### config.mk
export PLATFORM = ihp-sg13g2
export DESIGN_NAME = sig16b_to_double
export DESIGN_NICKNAME = d
export VERILOG_FILES = /design/src/rtl/sig16b_to_double_pkg.sv /design/src/rtl/sig16b_to_double.sv
export SDC_FILE = /design/constraint.sdc
export NUM_CORES = 1
export LEC_CHECK = 0
export ABC_AREA = 0
export ABC_CLOCK_PERIOD_IN_PS = 2300
export BUFFER_PORTS_ARGS = -buffer_cell sg13g2_buf_2
export CAP_MARGIN = 10
export CORE_MARGIN = 24
export CORE_UTILIZATION = 25
export DETAILED_ROUTE_END_ITERATION = 10
export PLACE_DENSITY = 0.46
export SLEW_MARGIN = 15
export SYNTH_ARGS = -nofsm -noshare
export SYNTH_HDL_FRONTEND = slang
export SYNTH_SLANG_ARGS = --single-unit
### constraint.sdc
create_clock -name clk -period 2.3 [get_ports clk]
set_input_delay 0.345 -clock clk [delete_from_list [all_inputs] [get_ports clk]]
set_output_delay 0.345 -clock clk [all_outputs]
set_load 0.02 [all_outputs]
### src/rtl/sig16b_to_double_pkg.sv
// Shared definitions for the sign-magnitude <-> IEEE-754 binary64 converters.
// Both conversion directions (sig16b_to_double and double_to_sig16b) import
// this package, so field widths, the exponent bias and the FSM encoding live
// in one place.
package sig16b_to_double_pkg;

    localparam int DOUBLE_W = 64;
    localparam int EXP_W    = 11;
    localparam int FRAC_W   = 52;
    localparam int EXP_BIAS = 1023;
    localparam int SIG_W    = 16;

    // Iterative converter FSM: wait for a sample, normalise, hold the result.
    typedef enum logic [1:0] {
        IDLE = 2'd0,
        NORM = 2'd1,
        DONE = 2'd2
    } state_t;

endpackage

### src/rtl/sig16b_to_double.sv
// sig16b_to_double
// Converts a 16-bit sign-magnitude integer sample into an exact IEEE-754
// binary64 value. The magnitude is normalised one bit per cycle, so latency
// depends on the leading-one position (2..16 cycles, 1 for zero).
//
// Ports
//   clk        clock, rising edge
//   rst        asynchronous reset, active low
//   sig16b     sample: [15] sign, [14:0] unsigned magnitude
//   in_valid   sig16b holds a sample
//   in_ready   block accepts a sample this cycle (high only in IDLE)
//   double     binary64 result, valid while out_valid is high
//   out_valid  result available (high only in DONE)
//   out_ready  consumer takes the result this cycle
module sig16b_to_double #(
    parameter int SIG_W    = 16,
    parameter int EXP_BIAS = 1023
) (
    input  logic                 clk,
    input  logic                 rst,
    input  logic [SIG_W-1:0]     sig16b,
    input  logic                 in_valid,
    output logic                 in_ready,
    output logic [63:0]          double,
    output logic                 out_valid,
    input  logic                 out_ready
);

    import sig16b_to_double_pkg::*;

    localparam int MAG_W  = SIG_W - 1;          // magnitude bits
    localparam int E_W    = $clog2(MAG_W);      // holds 0..MAG_W-1
    localparam int PAD_W  = FRAC_W - (MAG_W - 1);
    localparam logic [E_W-1:0] E_INIT = E_W'(MAG_W - 1);

    state_t                state_q, state_d;
    logic                  s_q;
    logic [MAG_W-1:0]      m_q;
    logic [E_W-1:0]        e_q;
    logic [DOUBLE_W-1:0]   dbl_q;

    logic [MAG_W-1:0]      mag_in;
    logic                  accept;
    logic [EXP_W-1:0]      exp_field;

    assign mag_in    = sig16b[MAG_W-1:0];
    assign accept    = in_valid && (state_q == IDLE);
    // E never exceeds MAG_W-1, so the biased exponent stays in 1023..1037.
    assign exp_field = EXP_W'(EXP_BIAS) + EXP_W'(e_q);

    assign in_ready  = (state_q == IDLE);
    assign out_valid = (state_q == DONE);
    assign double    = dbl_q;

    // ---------------- FSM ----------------
    always_ff @(posedge clk or negedge rst) begin
        if (!rst) state_q <= IDLE;
        else      state_q <= state_d;
    end

    always_comb begin
        state_d = state_q;
        case (state_q)
            IDLE: if (in_valid) state_d = (mag_in == '0) ? DONE : NORM;
            NORM: if (m_q[MAG_W-1]) state_d = DONE;
            DONE: if (out_ready) state_d = IDLE;
            default: state_d = IDLE;
        endcase
    end

    // ---------------- normaliser / pack ----------------
    always_ff @(posedge clk or negedge rst) begin
        if (!rst) begin
            s_q   <= 1'b0;
            m_q   <= '0;
            e_q   <= '0;
            dbl_q <= '0;
        end else begin
            case (state_q)
                IDLE: begin
                    if (accept) begin
                        s_q <= sig16b[SIG_W-1];
                        m_q <= mag_in;
                        e_q <= E_INIT;
                        // Zero bypasses normalisation; the sign is kept so
                        // 0x8000 becomes -0.0.
                        if (mag_in == '0)
                            dbl_q <= {sig16b[SIG_W-1], {(DOUBLE_W-1){1'b0}}};
                    end
                end
                NORM: begin
                    if (m_q[MAG_W-1]) begin
                        // Leading one is implicit; remaining bits are exact.
                        dbl_q <= {s_q, exp_field, m_q[MAG_W-2:0], {PAD_W{1'b0}}};
                    end else begin
                        m_q <= m_q << 1;
                        e_q <= e_q - 1'b1;
                    end
                end
                default: ;  // DONE holds the result
            endcase
        end
    end

endmodule

### Word level (Yosys, flattened, before mapping)

Cells that the tools add are included.
W data, S select, Z words.

* logic and storage cells: 40
* output and inout bits: 66
* register bits: 86
* input bits: 20

* $add $sub $neg: 2
* reduce and logical (&&, ||, !) cells: 9
* equal/unequal tests: 8
* muxes and demuxes: 15

Operator list (count)
* $mux W64: 3
* $pmux W64 S2: 1
* $mux W15: 2
* $pmux W15 S2: 1
* $logic_not A15 Y1: 1
* $add A10 B4 Y11 const A: 1
* $mux W2: 4
* $mux W4: 2
* $pmux W4 S2: 1
* $ne A2 B1 Y1 const B: 3
* $ne A2 B2 Y1 const B: 3
* $pmux W2 S3: 1
* $reduce_and A3 Y1: 2
* $reduce_and A2 Y1: 2
* $reduce_and A4 Y1: 1
* $sub A4 B1 Y4 const B: 1
* $eq A2 B1 Y1 const B: 1
* $eq A2 B2 Y1 const B: 1
* $logic_not A2 Y1: 1
* $reduce_bool A2 Y1: 1
* $logic_and A1 B1 Y1: 1

### Depth between registers and ports, before layout

Gate-level depths: netlist of the first run.

* word-level depth: 4
* depth in mapped cells: 7
* mapped depth without buffers: 4

### Least setup slack after synthesis of the first run

Ideal clock, no wire load.

* kind: input to register
* start point: in sig16b[11]
* end point: reg dbl_q[54], in the netlist double[54]
* setup time: 0.119 ns
* arrival time: 0.982 ns
* stages on the path: 5
* data required time: 2.181 ns
* slack: 1.199 ns
* path buffers: 1
* cell sequence: nor4_2 > and4_1 > o21ai_1 > buf_4 > a21o_1

* cells in the longest elaborated chain, start to end: 3

Ends and longest elaborated chain
* from (decl): line sig16b_to_double.sv:21 `input logic [SIG_W-1:0] sig16b,`
* $logic_not A15 Y1: line sig16b_to_double.sv:87 `if (mag_in == '0)`
* $ne A2 B1 Y1 (no source line)
* $reduce_and A4 Y1 (no source line)
* to (signal assigned): line sig16b_to_double.sv:88 `dbl_q <= {sig16b[SIG_W-1], {(DOUBLE_W-1){1'b0}}};`
* to (signal assigned): line sig16b_to_double.sv:94 `dbl_q <= {s_q, exp_field, m_q[MAG_W-2:0], {PAD_W{1'b0}}};`
* to (decl): line sig16b_to_double.sv:40 `logic [DOUBLE_W-1:0] dbl_q;`

Every way passes these cells.
A chain may end at the register's enable or synchronous reset.

### Worst setup path after layout of the first run

* start point: reg state_q[0]
* end point: reg m_q[11]

* cells in the longest elaborated chain, start to end: 4
* elaborated cells between the ends (all ways): 8
* those cells by class: 3 x eq/ne; 1 x mux; 4 x reduce/logical

Ends and longest elaborated chain
* from (decl): line sig16b_to_double.sv:36 `state_t state_q, state_d;`
* from (signal assigned): line sig16b_to_double.sv:58 `else state_q <= state_d;`
* $logic_not A2 Y1: line sig16b_to_double.sv:47, sig16b_to_double.sv:79
* $logic_and A1 B1 Y1: line sig16b_to_double.sv:47 `assign accept = in_valid && (state_q == IDLE);`
* $ne A2 B1 Y1 (no source line)
* $reduce_and A3 Y1 (no source line)
* to (signal assigned): line sig16b_to_double.sv:83 `m_q <= mag_in;`
* to (signal assigned): line sig16b_to_double.sv:96 `m_q <= m_q << 1;`
* to (decl): line sig16b_to_double.sv:38 `logic [MAG_W-1:0] m_q;`

Parallel ways exist; a longest one is shown, timed or not.

==> impl_results.md, run 1 <==
- Clock Latency Late Sink: 230 ps
- Synthesized cell area: 3860 µm²
- Tapcells: 0
- CTS Root Cell: buf_4
- Launch point of the worst reg-to-reg path: state_q[0]
- Minimum clock period: 1320 ps
- Iter 0 DRT Violations: 98
- Multiplexer area fraction after synthesis: 1.41%
- Power share of the combinational group: 30.3%
- Post-synth top flop: dfrbpq_1
- Diode count: 0
- DP HPWL: 7040 µm
- Layout overhead on the synthesized area: 13.2%
- Rows: 32
- Clock slew at reported path FFs: 50 ps
- Hold Path End: double[48]
- First-pass GRT wire length: 12,600 µm
- R2R Setup Slk: 980 ps
- Final worst slack: 980 ps
- Pwr Total: 2.76 mW
- Drt pass-1 iters: 4
- Critical setup path kind: reg2reg
- Worst hold path stage count: 1
- CP Max Fanout: 8
- CTS Hold Buffers Added: 0
- Core Util, Final: 29.2%
- CTS tree: done
- FMAX: 757 MHz
- Clock sinks: 43
- Initial antenna violation count: 0
- Pre-CTS WS: 818 ps
- Vias in the first global route: 1,796
- Status: finished clean
- Post-route clock period utilization: 57.4%
- Metal4 usage: 0%
- Top cells by area, synth: dfrbpq_1 (55%), buf_1 (8.3%), a21o_1 (7.9%), o21ai_1 (5.4%), a22oi_1 (4.5%)
- CP Buf/Inv Count: 2
- Critical Path AT: 1410 ps
- Most used cell, CP: buf_1
- Peak VDD IR: 3580 µV
- Crit. End Element: register
- Die Area: 29,700 µm²
- Most common library cells after synthesis: buf_1 (44), dfrbpq_1 (43), a21o_1 (24)
- Post-Synthesis Cells: 229
- Drt total wl: 8570 µm
- Final setup fails: 0
- FF-to-FF path depth: 6
- Vias/cell: 5.37
- Core ar.: 15,000 µm²
- Port bufs: 47
- Post-synthesis xor/xnor area fraction: 0.376%
- Most numerous cell in the Yosys netlist: buf_1
- Final Skew: 3.95 ps
- CP Cell Sequence: nor2b_2 > and2_1 > buf_1 > buf_1 > a22oi_1 > o21ai_1
- Hold wc startpoint: double[48]
- Max-fanout violation count: 0
- Unrepaired setup endpoints after global routing: no
- Clock Power Share: 11.5%
- Final Instance Area: 4370 µm²
- Mapped Avg Cell Area: 16.9 µm²
- CP delay by family, top: simple AND/OR/NAND/NOR gates
- Dpl cell area: 4220 µm²
- Number of I/O pins: 86
- Compound-cell area share of the yosys netlist: 19.0%
- Switching power total: 0.790 mW
- Crit-path max cell delay: 270 ps
- Flops & latches, synth: 43
- Fraction of layout cells with a size suffix above 1: 21.0%
- Register area share after synthesis: 54.5%
- Share of the synthesized area in the top cell type: 54.5%
- Hold WC Path Type: reg2reg
- NumNets Final: 308
- Longest Clk Path Bufs: 2
- Pint: 1.97 mW
- Grt Metal3 use: 6.63%
- GPL Wtd Cong: 0.510
- Lkg Pwr: 677 nW
- R2r endpoint: m_q[11]
- Metal2 usage: 9.55%
- Slew @ Worst Pin: 359 ps
- Overflow after GRT: 0
- Final Hold Fails: 0
- Max-slew violations: 0
- Final Instance Count excl. Fillers: 291
- Data required, critical path: 2390 ps
- TritonCTS Buffers: 9
- Rel. slew slack: 85.7%
- Worst setup SP type: register
- Initial Util: 25.8%
- Total power divided by cell area: 631 nW/µm²
- Switching share of power: 28.6%
- TNS Setup: 0 ps
- Worst path slowest cell: dfrbpq_1
- Postcts setup bufs: 0
- Min Hold Slack: 311 ps
- Largest family of logic cells by synthesized area: compound AO/OA/AOI/OAI gates
- Chip Height: 172 µm
- DRC: 0
- Most utilized layer in the global route result: Metal2
- Total GRT Usage: 3.96%
- Seq pwr share: 58.2%
- H-tree levels: 3
- Synth warn: 1
- Largest net degree at the start of global routing: 9
- Post-synthesis simple-gate area fraction: 10.1%
- Dpl cells: 277
- Via Count: 1,562
- Max cap viols: 0
- Routed Antenna Nets: 0
- PostCTS Resize Cnt: 0
- Distinct cells, synth: 27
- Leading area contributor after synthesis: dfrbpq_1
- Die X: 172 µm
- Wire length per cell: 29.4 µm
## worst reg2reg max path: stages, from the launching register on
cell and delay (ps):
dfrbpq_1 270, nor2b_2 220, and2_1 190, buf_1 200
buf_1 160, a22oi_1 90, o21ai_1 50
## logic make-up after synthesis
| kind of cell | Yosys count |
|---|---|
| compound gates | 68 |
| simple gates | 43 |
| mux | 3 |
| other cells | 1 |
| buf+inv | 70 |
| xor+xnor | 1 |
| flops | 43 |
## state kept, by name (all words and copies together) (netlist names)
name and count:
double 21, m_q 15, e_q 4, state_q 2, s_q 1
## worst max-delay path by stage
stage / startpoint / end / depth (start not counted)
after floorplan: sig16b[11] / double[54] / 5
after global placement: sig16b[1] / double[50] / 6
after detailed placement: sig16b[11] / double[42] / 6
after CTS: state_q[0] / m_q[5] / 6
after global routing: state_q[0] / double[41] / 5
final: state_q[0] / m_q[11] / 6
## layout make-up
type	count	area, µm²
clock buffer	9	131
clock inverter	5	27.2
fill	1024	10600
inverter	18	98.0
multi-input combinational	115	1190
sequential	43	2110
tie	38	276
timing repair buffer	63	543
## metal layers
layer	vias up	routed length [µm]
Metal1	845	-
Metal2	705	4470
Metal3	12	4040
Metal4	0	62
Metal5	-	0
## placed cells by master (no fill, tap or decap)
cell type / n
buf_2: 47
dfrbpq_1: 43
tielo: 38
a21o_1: 24
inv_1: 23
o21ai_1: 23
nor2_1: 18
a22oi_1: 16
buf_1: 16
buf_4: 9
nand2_1: 5
a21oi_1: 5
and2_1: 5
mux2_1: 3
nor2b_1: 2
nor4_2: 2
nand2b_1: 2
or2_1: 2
nor4_1: 1
nor3_1: 1
and4_1: 1
nor2b_2: 1
nand2_2: 1
or3_1: 1
or2_2: 1
xor2_1: 1
## power by group through the flow
stage	registers [mW]	clock network, mW	logic [mW]
global placement	1.62	0	0.849
global route	1.63	0.364	0.947
CTS	1.61	0.334	0.858
floorplan	1.67	0	0.553
detailed placement	1.62	0	0.848
finish	1.60	0.318	0.836
Power figures use the tool's default switching activity.
==> inputs of run 2 (changes only) <==
- ABC_CLOCK_PERIOD_IN_PS: 2300 -> 1200
- PLACE_DENSITY: 0.46 -> 0.48
- clock period: 2.3 -> 1.2 ns (I/O delays scaled with it)
==> run 2 against run 1 <==
- clock power increased by 95%
- global-route usage increased by 0.15 points
- clock-buffer cell count unchanged
- core utilization is 0.73 points higher
- first-iteration DRC count shrank 28%
- cell area increased by 2.5%
- power is 96% higher
- register-to-register slack worse by 810 ps
- sequential power grew 92%
- die area unchanged
- critical endpoint is now double[40]
- largest power group unchanged
==> impl_results.md, run 2 (same netlist as run 1, synthesis figures left out) <==
- Status: finished clean
- Rel. slew slack: 89.9% (+4.2 points)
- Critical setup path kind: reg2reg
- Vias in the first global route: 1,772 (-1.3%)
- Slew @ Worst Pin: 253 ps (-106 ps)
- Vias/cell: 5.25 (-2.3%)
- Number of I/O pins: 86 (unchanged)
- Port bufs: 47 (unchanged)
- Switching power total: 1.54 mW (+96%)
- End point of the critical path: double[40]
- Wire length per cell: 29.5 µm (+0.30%)
- Clock slew at reported path FFs: 50 ps (about the same)
- Commonest cells after routing, fill and taps aside: buf_2 (51), dfrbpq_1 (43), tielo (38)
- Worst setup SP type: register
- Initial antenna violation count: 0 (unchanged)
- H-tree levels: 3 (unchanged)
- R2R Setup Slk: 170 ps (-810 ps)
- Final worst slack: 173 ps (-806 ps)
- Data required, critical path: 1320 ps (-1070 ps)
- Via Count: 1,579 (+1.1%)
- Crit-path max cell delay: 210 ps (-60 ps)
- Minimum clock period: 1030 ps (-294 ps)
- Peak VDD IR: 16,700 µV (+370%)
- Switching share of power: 28.5% (-0.081 points)
- PostCTS Resize Cnt: 0 (unchanged)
- Iter 0 DRT Violations: 71 (-28%)
- Critical path origin: state_q[0]
- Die X: 172 µm (unchanged)
- Chip Height: 172 µm (unchanged)
- Register Area: 2110 µm² (unchanged)
- Min Hold Slack: 141 ps (-170 ps)
- Max-slew violations: 0 (unchanged)
- Final Hold Fails: 0 (unchanged)
- Routed Antenna Nets: 0 (unchanged)
- FMAX: 974 MHz (+29%)
- Worst path depth: 7 (+1)
- Critical Path AT: 1150 ps (-260 ps)
- R2r endpoint: double[40]
- Most common cell after layout, fill and taps aside: buf_2
- Initial Util: 25.8% (unchanged)
- Clock Power Share: 11.4% (about the same)
- Largest register FFs: 21 (unchanged)
- Fraction of layout cells with a size suffix above 1: 22.9% (+2.0 points)
- Pre-CTS WS: 37.0 ps (-781 ps)
- Crit. End Element: register
- Seq pwr share: 56.7% (-1.5 points)
- Total GRT Usage: 4.11% (+0.15 points)
- Longest Clk Path Bufs: 2 (unchanged)
- Overflow after GRT: 0 (unchanged)
- Launch point of the worst reg-to-reg path: state_q[0]
- Die Area: 29,700 µm² (unchanged)
- CP Cell Sequence: buf_1 > nand2b_1 > a21oi_1 > o21ai_1 > buf_2 > buf_4 > a21o_1
- CP delay by family, top: buffers and inverters
- CTS Root Cell: buf_4
- Core ar.: 15,000 µm² (unchanged)
- Diode count: 0 (unchanged)
- DP HPWL: 7170 µm (+1.9%)
- Fillers: 1,024 (unchanged)
- Rows: 32 (unchanged)
- Clock sinks: 43 (unchanged)
- Drt total wl: 8890 µm (+3.7%)
- NumNets Final: 318 (+3.2%)
- FF-to-FF path depth: 7 (+1)
- Final setup fails: 0 (unchanged)
- Lkg Pwr: 672 nW (-0.72%)
- Layout overhead on the synthesized area: 16.1%
- Drt pass-1 iters: 4 (unchanged)
- Unrepaired setup endpoints after global routing: no
- TritonCTS Buffers: 9 (unchanged)
- Largest net degree at the start of global routing: 9 (unchanged)
- Post-route clock period utilization: 85.6% (+28 points)
- CP Max Fanout: 8 (unchanged)
- Power share of the combinational group: 31.9% (+1.6 points)
- Worst hold path stage count: 2 (+1)
- CP Buf/Inv Count: 3 (+1)
- Pint: 3.86 mW (+96%)
- CTS tree: done
- Tapcells: 0 (unchanged)
- DRC: 0 (unchanged)
- Total power divided by cell area: 1210 nW/µm² (+91%)
- TNS Setup: 0 ps (unchanged)
- Hold WC Path Type: in2reg
- Max cap viols: 0 (unchanged)
- Final Skew: 3.05 ps (-0.892 ps)
- Multi-input gate area: 1190 µm² (unchanged)
- Max-fanout violation count: 0 (unchanged)
- First-pass GRT wire length: 12,800 µm (+1.3%)
- Clock Latency Late Sink: 230 ps (about the same)
- GPL Wtd Cong: 0.532 (+4.2%)
- Worst path slowest cell: dfrbpq_1
[run 2: how the worst min path moves through the flow]
stage,start,to,slack [ps]
after floorplan,rst,double[38],280
after global placement,double[48],double[48],300
after detailed placement,double[43],double[43],300
after CTS,sig16b[15],s_q,130
after global routing,sig16b[15],s_q,120
final,sig16b[15],s_q,140
[run 2: layout make-up]
type / count / area share [%]
Clock buffer: 9 / 2.91
Tie cell: 38 / 6.15
Multi-Input combinational cell: 115 / 26.6
Timing Repair Buffer: 73 / 14.5
Inverter: 18 / 2.19
Clock inverter: 5 / 0.607
Sequential cell: 43 / 47.0
[run 2: power groups by stage]
stage / clock (mW) / combinational [mW] / sequential, mW
3_3_place_gp: 0 / 1.73 / 3.09
6_report: 0.619 / 1.72 / 3.07
2_1_floorplan: 0 / 1.06 / 3.20
5_1_grt: 0.708 / 1.93 / 3.13
3_5_place_dp: 0 / 1.73 / 3.10
4_1_cts: 0.643 / 1.75 / 3.08
[run 2: metal layers]
metal	track usage (%)	up-vias	wire [µm]
Metal1	-	862	-
Metal2	9.23	703	4240
Metal3	7.40	14	4550
Metal4	0	0	95
Metal5	0	-	0
[run 2: metrics by stage]
| step | area, µm² | total power [mW] | util [%] | cells |
|---|---|---|---|---|
| finish | 4480 | 5.41 | 29.9 | 301 |
| global route | 4480 | 5.77 | 29.9 | 301 |
| CTS | 4470 | 5.47 | 29.8 | 299 |
| detailed placement | 4310 | 4.83 | 28.8 | 285 |
| global placement | 4310 | 4.83 | 28.8 | 285 |
| floorplan | 4130 | 4.26 | - | 266 |
[run 2: timing repair]
| item | CTS | global route |
|---|---|---|
| endpoints found under the setup margin | 0 | 1 |
| setup buffers | 0 | 2 |
| hold buffers | 0 | 0 |
==> inputs of run 3 (changes only) <==
- CORE_UTILIZATION: 25 -> 29
- CTS_CLUSTER_DIAMETER: default -> 40
- PLACE_DENSITY: 0.48 -> 0.54
==> run 3 against run 2 <==
- first-iteration DRC count shrank 17%
- hold slack better by 0.59 ps
- routed wire length down 4.3%
- register-to-register slack got worse by 60 ps
==> impl_results.md, run 3 (same netlist as run 1, synthesis figures left out) <==
- Core Util, Final: 35.2% (+5.3 points)
- CP Max Fanout: 7 (-1)
- Initial antenna violation count: 0 (unchanged)
- Data required, critical path: 1310 ps (about the same)
- Crit. End Element: register
- Hold wc startpoint: sig16b[0]
- TritonCTS Buffers: 9 (unchanged)
- Commonest cells after routing, fill and taps aside: buf_2 (50), dfrbpq_1 (43), tielo (38)
- Rel. slew slack: 90.3% (+0.41 points)
- CTS tree: done
- Worst hold path stage count: 3 (+1)
- FMAX: 924 MHz (-5.1%)
- Iter 0 DRT Violations: 59 (-17%)
- First-pass GRT wire length: 12,600 µm (-1.7%)
- Largest register FFs: 21 (unchanged)
- Metal4 WL: 50 µm (-47%)
- Chip Height: 163 µm (-5.2%)
- Initial Util: 30.6% (+4.8 points)
- Register Area: 2110 µm² (unchanged)
- Drt total wl: 8500 µm (-4.3%)
- Vias in the first global route: 1,821 (+2.8%)
- Wire length per cell: 28.6 µm (-3.0%)
- Final Skew: 2.36 ps (-0.691 ps)
- Critical setup path kind: reg2reg
- Final Hold Fails: 0 (unchanged)
- Diode count: 0 (unchanged)
- Most common cell after layout, fill and taps aside: buf_2
- Layout overhead on the synthesized area: 15.2%
- Final Instance Area: 4450 µm² (-0.73%)
- DRT Metal2 WL: 4530 µm (+6.9%)
- Die Area: 26,700 µm² (-10%)
- Multi-input gate area: 1200 µm² (+0.30%)
- NumNets Final: 314 (-1.3%)
- Postcts setup bufs: 0 (unchanged)
- Clock Latency Late Sink: 240 ps (about the same)
- Largest net degree at the start of global routing: 9 (unchanged)
- H-tree levels: 3 (unchanged)
- Tapcells: 0 (unchanged)
- Core ar.: 12,600 µm² (-16%)
- Unrepaired setup endpoints after global routing: no
- Switching power total: 1.52 mW (-1.4%)
- Number of I/O pins: 86 (unchanged)
- Via Count: 1,596 (+1.1%)
- Hold WC Path Type: in2reg
- Minimum clock period: 1080 ps (+55.3 ps)
- Status: finished clean
- Total GRT Usage: 4.47% (+0.36 points)
- Max-slew violations: 0 (unchanged)
- DP HPWL: 6970 µm (-2.8%)
- GPL Wtd Cong: 0.529 (-0.41%)
- Seq pwr share: 57.6% (+0.9 points)
- DRC: 0 (unchanged)
- Max cap viols: 0 (unchanged)
- Clock slew at reported path FFs: 40 ps (about the same)
- FF-to-FF path depth: 5 (-2)
- Routed Antenna Nets: 0 (unchanged)
- Rows: 29 (-9.4%)
- Longest Clk Path Bufs: 2 (unchanged)
- Launch point of the worst reg-to-reg path: state_q[0]
- Wire length on Metal3: 3920 µm (-14%)
- Vias/cell: 5.37 (+2.4%)
- Die X: 163 µm (-5.2%)
- Max-fanout violation count: 0 (unchanged)
- Final setup fails: 0 (unchanged)
- Total power divided by cell area: 1200 nW/µm² (-0.32%)
- Overflow after GRT: 0 (unchanged)
- Critical Path AT: 1190 ps (+40 ps)
- Dpl cell area: 4290 µm² (-0.46%)
- Min Hold Slack: 142 ps (+0.589 ps)
- Port bufs: 47 (unchanged)
- TNS Setup: 0 ps (unchanged)
- Fraction of layout cells with a size suffix above 1: 22.6% (-0.36 points)
- Lkg Pwr: 528 nW (-21%)
- Worst setup SP type: register
- Clock sinks: 43 (unchanged)
- Critical path origin: state_q[0]
- Fillers: 826 (-19%)
- Switching share of power: 28.4% (-0.12 points)
- Clock Power Share: 11.3% (about the same)
- Pint: 3.83 mW (-0.88%)
- Peak VDD IR: 17,100 µV (+2.4%)
- Slew @ Worst Pin: 242 ps (-10.3 ps)
- Power share of the combinational group: 31.1% (-0.8 points)
- CTS Root Cell: buf_4
- Post-route clock period utilization: 90.2% (+4.6 points)
- Drt pass-1 iters: 4 (unchanged)
- R2R Setup Slk: 120 ps (-60 ps)
## run 3: cell types whose count changed in the layout (fill, tap and decap cells not counted)
cell    delta
buf_1      -1
buf_2      -1
buf_4      -3
buf_8      +1
nor2_1     -1
nor2_2     +1
## run 3: timing repair
| action | CTS | global route |
|---|---|---|
| gates resized for setup | 0 | 1 |
| hold buffers | 0 | 0 |
| endpoints found under the setup margin | 0 | 16 |
## run 3: critical path: stages, from the launching register on
cell and delay, ps:
dfrbpq_1 220, nor2b_2 180, and2_1 200, buf_1 180
a22oi_1 110, o21ai_1 50
## run 3: power groups by stage
stage	clock network (mW)	logic, mW	registers, mW
floorplan	0	1.06	3.20
global placement	0	1.68	3.10
detailed placement	0	1.69	3.11
CTS	0.627	1.70	3.09
global route	0.685	1.88	3.15
finish	0.607	1.67	3.08
## run 3: area by class of cell
class	count	area share (%)
clock buffers	9	2.94
repair buffers	69	13.8
inverters	18	2.20
flip-flops and latches	43	47.3
tie cells	38	6.20
clock inverters	5	0.611
multi-input cells	115	26.9
## run 3: worst paths after layout
kind                              end
setup / recovery               m_q[2]
hold / removal                 m_q[0]
setup reg to reg               m_q[2]
hold reg to reg            double[50]
max in group asynchronous  double[55]
min in group asynchronous      m_q[0]
## run 3: metrics by stage
step | worst slack [ps] | instances | total power [mW]
6_report | 118 | 297 | 5.35
5_1_grt | 9.25 | 297 | 5.71
3_3_place_gp | 70.6 | 283 | 4.78
3_5_place_dp | 39.0 | 283 | 4.80
2_1_floorplan | 134 | 266 | 4.26
4_1_cts | 94.9 | 297 | 5.42
## run 3: metal layers
metal	global-route usage, %	vias up	share of wire [%]
Metal2	10.7	724	53
Metal3	7.46	15	46
Metal1	-	857	-
Metal4	0	0	0.59
Metal5	0	-	0
